<file path="src/rtl/cpu_clk_ctrl.sv">
// Run/halt/single-step clock-enable controller for the 8-bit CPU core.
// Optional pulse counter on ce_count: define CPU_CLK_CTRL_CE_COUNT_EN.
module cpu_clk_ctrl #(
   parameter int DIV_W       = 8,
   parameter int DEFAULT_DIV = 12
) (
   input  logic             clk,
   input  logic             rst,
   input  logic             run_req,
   input  logic             halt_req,
   input  logic             step_req,
   input  logic             cfg_we,
   input  logic [DIV_W-1:0] cfg_div,
   output logic             cpu_ce,
   output logic             running,
   output logic             step_done,
   output logic [DIV_W-1:0] div_cur,
   output logic [15:0]      ce_count
);

   localparam logic [1:0] ST_HALT = 2'd0;
   localparam logic [1:0] ST_RUN  = 2'd1;
   localparam logic [1:0] ST_STEP = 2'd2;

   logic [1:0]       state_q, state_d;
   logic [DIV_W-1:0] cnt_q, cnt_d;
   logic [DIV_W-1:0] div_q, div_d;
   logic             step_q;
   logic             ce_q, ce_d;
   logic             done_q, done_d;
   logic             run_q, run_d;
   logic             step_edge;
   logic [DIV_W-1:0] last_cnt;
   logic             wrap;

   assign step_edge = step_req & ~step_q;
   // A ratio of zero behaves as divide-by-one.
   assign last_cnt  = (div_q == '0) ? '0 : div_q - 1'b1;
   assign wrap      = (cnt_q == last_cnt);

   always_comb begin
      state_d = state_q;
      cnt_d   = cnt_q;
      div_d   = div_q;
      ce_d    = 1'b0;
      done_d  = 1'b0;
      case (state_q)
         ST_HALT: begin
            cnt_d = '0;
            if (cfg_we) div_d = cfg_div;
            if (halt_req)       state_d = ST_HALT;
            else if (step_edge) state_d = ST_STEP;
            else if (run_req)   state_d = ST_RUN;
         end
         ST_RUN: begin
            if (halt_req) begin
               state_d = ST_HALT;
               cnt_d   = '0;
            end else if (wrap) begin
               cnt_d = '0;
               ce_d  = 1'b1;
            end else begin
               cnt_d = cnt_q + 1'b1;
            end
         end
         ST_STEP: begin
            if (halt_req) begin
               state_d = ST_HALT;
               cnt_d   = '0;
            end else if (wrap) begin
               state_d = ST_HALT;
               cnt_d   = '0;
               ce_d    = 1'b1;
               done_d  = 1'b1;
            end else begin
               cnt_d = cnt_q + 1'b1;
            end
         end
         default: begin
            state_d = ST_HALT;
            cnt_d   = '0;
         end
      endcase
      run_d = (state_d == ST_RUN);
   end

   always_ff @(posedge clk or posedge rst) begin
      if (rst) begin
         state_q <= ST_HALT;
         cnt_q   <= '0;
         div_q   <= DIV_W'(DEFAULT_DIV);
         step_q  <= 1'b0;
         ce_q    <= 1'b0;
         done_q  <= 1'b0;
         run_q   <= 1'b0;
      end else begin
         state_q <= state_d;
         cnt_q   <= cnt_d;
         div_q   <= div_d;
         step_q  <= step_req;
         ce_q    <= ce_d;
         done_q  <= done_d;
         run_q   <= run_d;
      end
   end

`ifdef CPU_CLK_CTRL_CE_COUNT_EN
   logic [15:0] cec_q;

   always_ff @(posedge clk or posedge rst) begin
      if (rst)       cec_q <= '0;
      else if (ce_d) cec_q <= cec_q + 16'd1;
   end

   assign ce_count = cec_q;
`else
   assign ce_count = '0;
`endif

   assign cpu_ce    = ce_q;
   assign running   = run_q;
   assign step_done = done_q;
   assign div_cur   = div_q;

endmodule

</file>
<file path="config.mk">
export PLATFORM = asap7
export DESIGN_NAME = cpu_clk_ctrl
export DESIGN_NICKNAME = d
export VERILOG_FILES = /design/src/rtl/cpu_clk_ctrl.sv
export SDC_FILE = /design/constraint.sdc
export NUM_CORES = 1
export LEC_CHECK = 0
export CAP_MARGIN = 20
export CORE_UTILIZATION = 37
export CORNER = TC
export DETAILED_ROUTE_END_ITERATION = 10
export DONT_BUFFER_PORTS = 1
export HOLD_SLACK_MARGIN = 8.0
export MAX_ROUTING_LAYER = M5
export PLACE_DENSITY = 0.62
export SKIP_CTS_REPAIR_TIMING = 1
export SLEW_MARGIN = 20
export SYNTH_ARGS = -nofsm -noshare
export SYNTH_HDL_FRONTEND = slang
export SYNTH_SLANG_ARGS = --single-unit
</file>
<file path="constraint.sdc">
# times in ps, capacitances in fF
create_clock -name clk -period 303 [get_ports clk]
set_input_delay 45.45 -clock clk [delete_from_list [all_inputs] [get_ports clk]]
set_output_delay 45.45 -clock clk [all_outputs]
set_load 2 [all_outputs]
</file>
==> impl_metrics.json, run 1 <==
{
  "status": "finished, violations left",
  "failed_checks": "setup timing",
  "cp_data_required_time_ps": 335,
  "fill_cells": 277,
  "clock.fmax_ghz": 3.059,
  "drtIter0Drc": 7,
  "critPathMaxStageDelay_ps": 78,
  "hp-class": "input pin to register",
  "layout_min_cycle_time_ps": 326.9,
  "start_util_pct": 38.89,
  "rrSetupSlack_ps": -24,
  "path_delay_family": "simple AND/OR/NAND/NOR gates",
  "rsz0062_at_grt": "true",
  "cts_buffers": 3,
  "synth-seq-cells": 21,
  "clockBufferDepth": 2,
  "num_vias": 1390,
  "hold_end": "div_cur[3]",
  "multiInputGateArea_um2": 9.492,
  "die_w_um": 9.334,
  "ioPinCount": 41,
  "diodes": 0,
  "slew_viol_final": 0,
  "cp_num_buf_inv": 1,
  "die-area_um2": 87.12,
  "synth_cell_type_count": 29,
  "instances_no_fill": 259,
  "grt.total_usage_pct": 6.900,
  "ys_warn_count": 1,
  "core_um2": 51.18,
  "layout_setup_ws_ps": -23.86,
  "drt-wirelength-per-cell_um": 1.405,
  "worst_pin_slew_ps": 189.7,
  "regArea_um2": 7.961,
  "hold_violations": 0,
  "hp-start": "cfg_div[3]",
  "layout-drive-gt1-share_pct": 42.51,
  "cts_max_level": 1,
  "io_buffer_count": 0,
  "grt_max_degree": 22,
  "grt_pass1_vias": 1300,
  "drv_cap": 0,
  "drt_wl_total_um": 364,
  "vdd_drop_max_v": 0.002008,
  "leakage_nw": 18.43,
  "fin_crit_sh_pct": 107.9,
  "rr_worst_depth": 7,
  "clkSinkCount": 21,
  "grt_pass1_wl_um": 601,
  "crit_fanout": 5,
  "timing.rr.end": "cpu_ce",
  "end_kind": "register",
  "setup_violations": 11,
  "finClkSkew_ps": 3.890,
  "worstPathCellList": "AND4x2 -> XNOR2x2 -> AND3x1 -> OR4x1 -> OR4x2 -> BUFx6f -> NOR2x2",
  "hold_depth": 2,
  "place_ws_ps": -30.41,
  "layout_commonest_cell": "BUFx3",
  "first_pass_iters": 2,
  "antenna_left": 0,
  "dpl.cell_count": 237,
  "syn_avg_cell_area_um2": 0.1363,
  "nets": 222,
  "gp_routability_congestion": 0.5916,
  "die_y_um": 9.334,
  "p_per_area_mw_per_mm2": 8222,
  "arrival_ps": 358,
  "synth_seq_area_share_pct": 40.00,
  "mostFrequentLayoutCells": "BUFx3 (28), DFFASRHQNx1 (21), TIEHIx1 (21)",
  "clockRootBuffer": "BUFx2",
  "viasPerCell": 5.367,
  "synthCells": 146,
  "r2r_start": "div_cur[0]",
  "fin_tns_setup_ps": -198.9,
  "clkTransAtPathRegs_ps": 37,
  "crit_path_top_delay_cell": "DFFASRHQNx1",
  "grt_overflow": 0,
  "synthToLayoutAreaGrowth_pct": 28.57,
  "relSlewSlack_pct": 40.72,
  "rows": 26,
  "syn_area_um2": 19.90,
  "cp-start-kind": "register",
  "drc_errors": 0,
  "hpwl_um": 297.6,
  "clock_latency_ps": 48,
  "cts_tree": "done",
  "critical_path_class": "register to register"
}
==> through the flow <==
stage / util (%) / area (µm²) / power [mW] / hold slack (ps)
after floorplan: - / 21.43 / 0.1370 / 35.07
after global placement: 46.10 / 23.59 / 0.1566 / 35.17
after detailed placement: 46.10 / 23.59 / 0.1574 / 35.18
after CTS: 46.92 / 24.01 / 0.2059 / -26.28
after global routing: 50.00 / 25.59 / 0.2177 / 10.49
final: 50.00 / 25.59 / 0.2104 / 12.76
==> sequential cells by signal, summed over array words and instances (netlist names) <==
name and flops:
state_q 1, running 1, div_cur 8, cnt_q 8, step_done 1, cpu_ce 1
step_q 1
==> power by group <==
group          switching [mW]  internal [mW]
registers             0.00837         0.0658
clock network          0.0259         0.0241
logic                  0.0395         0.0468
==> how the worst max path moves through the flow <==
stage                           from       end  slack, ps  cells past startpoint
after floorplan           div_cur[4]    cpu_ce        -14                      7
after global placement    div_cur[3]  cnt_q[7]        -26                      7
after detailed placement  div_cur[3]  cnt_q[4]        -30                      7
after CTS                 div_cur[3]  cnt_q[4]        -34                      7
after global routing      div_cur[2]    cpu_ce        -32                      7
final                     div_cur[0]    cpu_ce        -24                      7
==> kinds of logic after synthesis <==
| family | Yosys count | share of synthesized area, % |
|---|---|---|
| AO/OA/AOI/OAI | 25 | 13.99 |
| XOR/XNOR | 10 | 8.059 |
| buffers and inverters | 39 | 12.23 |
| flip-flops | 21 | 40.00 |
| other | 2 | 0.4396 |
| AND/OR/NAND/NOR | 49 | 25.27 |
==> Yosys cell counts <==
cell	number	area, µm²
AND4x2	4	0.4666
AND4x1	3	0.3062
NOR2x2	2	0.2916
OR2x2	1	0.08748
OA211x2	2	0.2333
AND3x1	4	0.3499
TIEHIx1	1	0.04374
AO21x1	4	0.3499
XOR2x2	4	0.6415
BUFx2	20	1.458
TIELOx1	1	0.04374
OR3x1	6	0.5249
NOR2x1	5	0.4374
NAND2x1	11	0.9623
BUFx6f	1	0.1458
NOR3x1	2	0.3208
AND3x2	5	0.5103
BUFx3	1	0.08748
AND5x2	1	0.2916
AOI211x1	2	0.3499
INVx1	17	0.7436
AND2x2	2	0.1750
XNOR2x2	6	0.9623
OAI22x1	1	0.1458
OAI21x1	2	0.2333
OA21x2	11	1.123
OR4x1	3	0.3062
DFFASRHQNx1	21	7.961
AOI21x1	3	0.3499
==> cell type report <==
type	instances	area share [%]
clock buffers	4	1.652
inverters	17	2.906
multi-input cells	84	37.09
flip-flops and latches	21	31.11
well taps	52	5.926
tie cells	37	6.325
repair buffers	44	14.99
==> layer usage <==
layer  up-vias  GRT usage [%]  routed length, µm
M3          76          10.21                183
M4          25          1.782                 26
M2         738          11.57                134
M5           0          2.398                 19
M6           0              -                  0
M7           -              -                  0
M1         551              -                  -
No activity file was read; power rests on OpenSTA's default activity.
==> inputs of run 2 (changes only) <==
Settings changed: ABC_AREA set to 1.
==> run 2 against run 1 <==
Compared with the run above: the run still ends with setup timing unresolved; sequential power down 1%; sequential share of layout area down 2.2 points; critical path depth up 2; power up 10%; via count down 0.14%; utilization down 2.5 points; hold slack worse by 0.12 ps; largest power group unchanged; synthesized area up 11%; highest routed layer unchanged; combinational power up 27%; non-clock buffer count down 5.
==> impl_metrics.json, run 2 <==
{
  "clkTransAtPathRegs_ps": 37,
  "fin_crit_sh_pct": 100.5,
  "clock_latency_ps": 47,
  "status": "finished, violations left",
  "grt.total_usage_pct": 6.041,
  "fin_util_pct": 47.54,
  "grt_max_degree": 22,
  "grt_pass1_vias": 1325,
  "layout_setup_ws_ps": -1.423,
  "crit_path_top_delay_cell": "DFFASRHQNx1",
  "ys_warn_count": 1,
  "finClkSkew_ps": 4.596,
  "clockRootBuffer": "BUFx2",
  "ioPinCount": 41,
  "crit_fanout": 8,
  "slew_viol_final": 0,
  "hpwl_um": 297.5,
  "cts_buffers": 3,
  "cts_max_level": 1,
  "diodes": 0,
  "layout-drive-gt1-share_pct": 34.65,
  "hold_violations": 0,
  "gp_routability_congestion": 0.5271,
  "path_delay_family": "simple AND/OR/NAND/NOR gates",
  "synthCells": 170,
  "die-area_um2": 94.40,
  "cp_data_required_time_ps": 332,
  "start_util_pct": 38.00,
  "ys_dominant_reg_cell": "DFFASRHQNx1",
  "antenna_left": 0,
  "failed_checks": "setup timing",
  "rows": 28,
  "vdd_drop_max_v": 0.001674,
  "cts_tree": "done",
  "gr-max-usage-layer": "M2",
  "synth_top_area_share_pct": 36.14,
  "syn_avg_cell_area_um2": 0.1296,
  "rrSetupSlack_ps": -1,
  "cp-start-kind": "register",
  "synthTopCellsByArea": "DFFASRHQNx1 (36%), XOR2x2 (8.0%), NAND2x1 (7.5%), NOR2x1 (7.5%), BUFx2 (6.3%)",
  "drtIter0Drc": 13,
  "synth.most_common_cell": "INVx1",
  "cp_num_buf_inv": 0,
  "synthTopCellsByCount": "INVx1 (26), DFFASRHQNx1 (21), BUFx2 (19), NAND2x1 (19), NOR2x1 (19)",
  "io_buffer_count": 0,
  "fin_area_um2": 27.56,
  "hp-class": "input pin to register",
  "regArea_um2": 7.961,
  "drc_errors": 0,
  "rsz0062_at_grt": "true",
  "cp.depth": 9,
  "mostFrequentLayoutCells": "INVx1 (26), BUFx3 (26), DFFASRHQNx1 (21), TIEHIx1 (21)",
  "worstPathCellList": "NAND2x2 -> NOR2x2 -> NAND2x2 -> OAI21x1 -> XOR2x2 -> NOR2x1 -> NAND2x1 -> OAI21x1 -> NOR2x1",
  "place_ws_ps": -2.671,
  "synthToLayoutAreaGrowth_pct": 25.08,
  "rr_worst_depth": 9,
  "drv_cap": 0,
  "grt_pass1_wl_um": 579,
  "synth-async-reset-ratio_pct": 100.0,
  "hold_depth": 3,
  "dpl_cell_area_um2": 25.85,
  "setup_violations": 7,
  "leakage_nw": 18.79,
  "critPathMaxStageDelay_ps": 77,
  "core_um2": 57.97,
  "arrival_ps": 333,
  "fin_tns_setup_ps": -3.228,
  "synth-seq-cells": 21,
  "end_kind": "register",
  "die_w_um": 9.716,
  "first_pass_iters": 2,
  "critical_path_class": "register to register",
  "yosys.area.top_type": "DFFASRHQNx1",
  "worst_pin_slew_ps": 176.7,
  "viasPerCell": 4.887,
  "num_vias": 1388,
  "p_per_area_mw_per_mm2": 8427,
  "die_y_um": 9.716,
  "clock.fmax_ghz": 3.285,
  "m4_usage_pct": 1.307,
  "clkSinkCount": 21,
  "syn_area_um2": 22.03,
  "fill_cells": 317,
  "layout_min_cycle_time_ps": 304.4,
  "grt_overflow": 0,
  "relSlewSlack_pct": 44.77,
  "nets": 243,
  "grtUsagem3_pct": 9.515,
  "drt-wirelength-per-cell_um": 1.222,
  "power.total_uw": 232.2,
  "gr-usage-m2_pct": 9.830,
  "drt_wl_total_um": 347,
  "multiInputGateArea_um2": 11.43,
  "synth_cell_type_count": 25,
  "synth_seq_area_share_pct": 36.14,
  "clockBufferDepth": 2
}
-- run 2: cells by family (layout without fill, tap and decap cells) --
| family | after synthesis | in the layout | synth area share [%] |
|---|---|---|---|
| AO/OA/AOI/OAI | 28 | 28 | 13.96 |
| XOR/XNOR | 14 | 14 | 10.19 |
| buffers and inverters | 47 | 70 | 12.11 |
| flip-flops | 21 | 21 | 36.14 |
| other | 2 | 37 | 0.3971 |
| AND/OR/NAND/NOR | 58 | 58 | 27.20 |
-- run 2: final timing paths --
kind | to | start
min in group asynchronous | div_cur[1] | rst
max reg2reg | cnt_q[1] | div_cur[3]
min reg2reg | div_cur[7] | div_cur[7]
max in group asynchronous | div_cur[3] | rst
min | state_q[1] | step_req
max | cnt_q[1] | div_cur[3]
-- run 2: layer usage --
layer | vias up | wire length, µm
M6 | 0 | 0
M3 | 61 | 177
M2 | 716 | 127
M5 | 0 | 22
M7 | - | 0
M1 | 582 | -
M4 | 29 | 19
-- run 2: worst register-to-register path: stages (launching register included) --
cell and delay, ps:
DFFASRHQNx1 77, NAND2x2 25, NOR2x2 24, NAND2x2 26
OAI21x1 14, XOR2x2 35, NOR2x1 12, NAND2x1 19
OAI21x1 35, NOR2x1 20
-- run 2: final cells by class --
class | count | share of cell area [%]
clock buffer | 4 | 1.534
inverter | 27 | 4.339
multi-input combinational | 100 | 41.48
sequential | 21 | 28.89
tap | 56 | 5.926
tie | 37 | 5.873
timing repair buffer | 39 | 11.96
-- run 2: power by group --
group | internal, mW | total, mW | switching, mW
combinational | 0.0520 | 0.110 | 0.0579
sequential | 0.0667 | 0.0731 | 0.00637
clock | 0.0241 | 0.0493 | 0.0253
-- run 2: per-stage QoR --
stage          instances  hold WS [ps]
4_1_cts              268        -28.40
3_3_place_gp         264         35.17
6_report             284         12.64
2_1_floorplan        205         35.07
3_5_place_dp         264         35.16
5_1_grt              284         8.166
==> inputs of run 3 (changes only) <==
==> constraint.sdc (replaced) <==
# times in ps, capacitances in fF
create_clock -name clk -period 303 [get_ports clk]
set_input_delay 30.3 -clock clk [delete_from_list [all_inputs] [get_ports clk]]
set_output_delay 30.3 -clock clk [all_outputs]
set_load 2 [all_outputs]
==> run 3 against run 2 <==
Compared with the run above: the flow still finishes with violations (setup timing); clock skew rose by 0.18 ps; sequential cell count did not move; final cell count rose by 5.3%; die area did not move; via count rose by 3.8%; design area rose by 3.9%; utilization rose by 1.9 points; power rose by 3.0%; critical path type unchanged; largest power group unchanged.
==> impl_metrics.json, run 3 (synthesized netlist as in run 2, its figures left out) <==
{
  "status": "finished, violations left",
  "failed_checks": "setup timing",
  "cp-start-kind": "register",
  "grt.total_usage_pct": 6.041,
  "hpwl_um": 294.1,
  "nets": 258,
  "drtIter0Drc": 15,
  "cts_buffers": 3,
  "rrSetupSlack_ps": -4,
  "leakage_nw": 20.00,
  "rows": 28,
  "layout_min_cycle_time_ps": 306.7,
  "regArea_um2": 7.961,
  "clock_latency_ps": 49,
  "die-area_um2": 94.40,
  "start_util_pct": 38.00,
  "antenna_left": 0,
  "vdd_drop_max_v": 0.001931,
  "viasPerCell": 4.819,
  "ioPinCount": 41,
  "crit_fanout": 8,
  "holdWs_ps": 13.16,
  "io_buffer_count": 0,
  "core_um2": 57.97,
  "hp-start": "cfg_div[1]",
  "power.total_uw": 239.3,
  "drc_errors": 0,
  "clkSinkCount": 21,
  "drt_wl_total_um": 362,
  "grt_pass1_wl_um": 571,
  "fin_tns_setup_ps": -12.89,
  "worst_pin_slew_ps": 143.2,
  "drv_cap": 0,
  "setup_violations": 8,
  "end_kind": "register",
  "critical_path_class": "register to register",
  "first_pass_iters": 3,
  "grt_overflow": 0,
  "num_vias": 1441,
  "hold_violations": 0,
  "layout_commonest_cell": "BUFx2",
  "clkTransAtPathRegs_ps": 39,
  "multiInputGateArea_um2": 11.43,
  "die_y_um": 9.716,
  "mostFrequentLayoutCells": "BUFx2 (31), INVx1 (26), BUFx3 (25)",
  "finClkSkew_ps": 4.780,
  "relSlewSlack_pct": 55.25,
  "crit_start": "div_cur[0]",
  "fill_cells": 299,
  "die_w_um": 9.716,
  "slew_viol_final": 0,
  "clock.fmax_ghz": 3.260,
  "clockBufferDepth": 2,
  "p_per_area_mw_per_mm2": 8356,
  "arrival_ps": 336,
  "dpl.cell_count": 265,
  "cts_tree": "done",
  "layout-drive-gt1-share_pct": 38.68,
  "hp-class": "input pin to register",
  "gp_routability_congestion": 0.5274,
  "diodes": 0,
  "rsz0062_at_grt": "true",
  "layout_setup_ws_ps": -3.705,
  "cts_max_level": 1,
  "clockRootBuffer": "BUFx2",
  "instances_no_fill": 299,
  "fin_crit_sh_pct": 101.2,
  "synthToLayoutAreaGrowth_pct": 29.98,
  "grt_pass1_vias": 1314,
  "drt-wirelength-per-cell_um": 1.211,
  "grt_max_degree": 17,
  "cp_data_required_time_ps": 332,
  "r2r_start": "div_cur[0]"
}
==> run 3: cell types whose count changed in the layout (fill, tap and decap cells not counted), sizes merged <==
cell  before  now
BUF       43   58
==> run 3: per-stage QoR <==
stage	instance area [µm²]	setup WS (ps)	util (%)
CTS	26.36	-4.091	45.47
floorplan	23.62	-20.61	-
finish	28.64	-3.705	49.40
global placement	25.94	-1.744	44.74
global route	28.64	-13.30	49.40
detailed placement	25.94	-2.452	44.74
==> run 3: critical path: stages (launching register included) <==
cell         delay [ps]
DFFASRHQNx1          75
BUFx3                32
NAND3x1              14
XOR2x2               35
NAND2x1              10
XOR2x2               34
NOR2x1               12
NAND2x1              20
OAI21x1              36
NOR2x1               18
==> run 3: layout make-up <==
type | count | area share, %
Tie cell | 37 | 5.652
Multi-Input combinational cell | 100 | 39.92
Tap cell | 56 | 5.703
Clock buffer | 4 | 1.477
Inverter | 27 | 4.175
Sequential cell | 21 | 27.80
Timing Repair Buffer | 54 | 15.27
==> run 3: routing by layer <==
layer,wire (µm),GRT usage [%],vias up
M1,-,-,612
M2,138,9.942,745
M3,183,9.288,55
M4,16,1.265,29
M5,24,2.155,0
M6,0,-,0
M7,0,-,-
==> run 3: worst paths after layout <==
kind / to / depth (start not counted)
setup / recovery: cnt_q[4] / 9
hold / removal: div_cur[1] / 3
setup reg to reg: cnt_q[4] / 9
hold reg to reg: cnt_q[7] / 2
max in group asynchronous: div_cur[3] / 4
min in group asynchronous: div_cur[7] / 4
==> run 3: power by group <==
group          total (mW)  switching [mW]  internal (mW)  leakage (nW)
logic               0.116          0.0599         0.0557          16.1
clock network      0.0506          0.0265         0.0241         0.512
registers          0.0731         0.00651         0.0666          3.41
total               0.239          0.0929          0.146          20.0
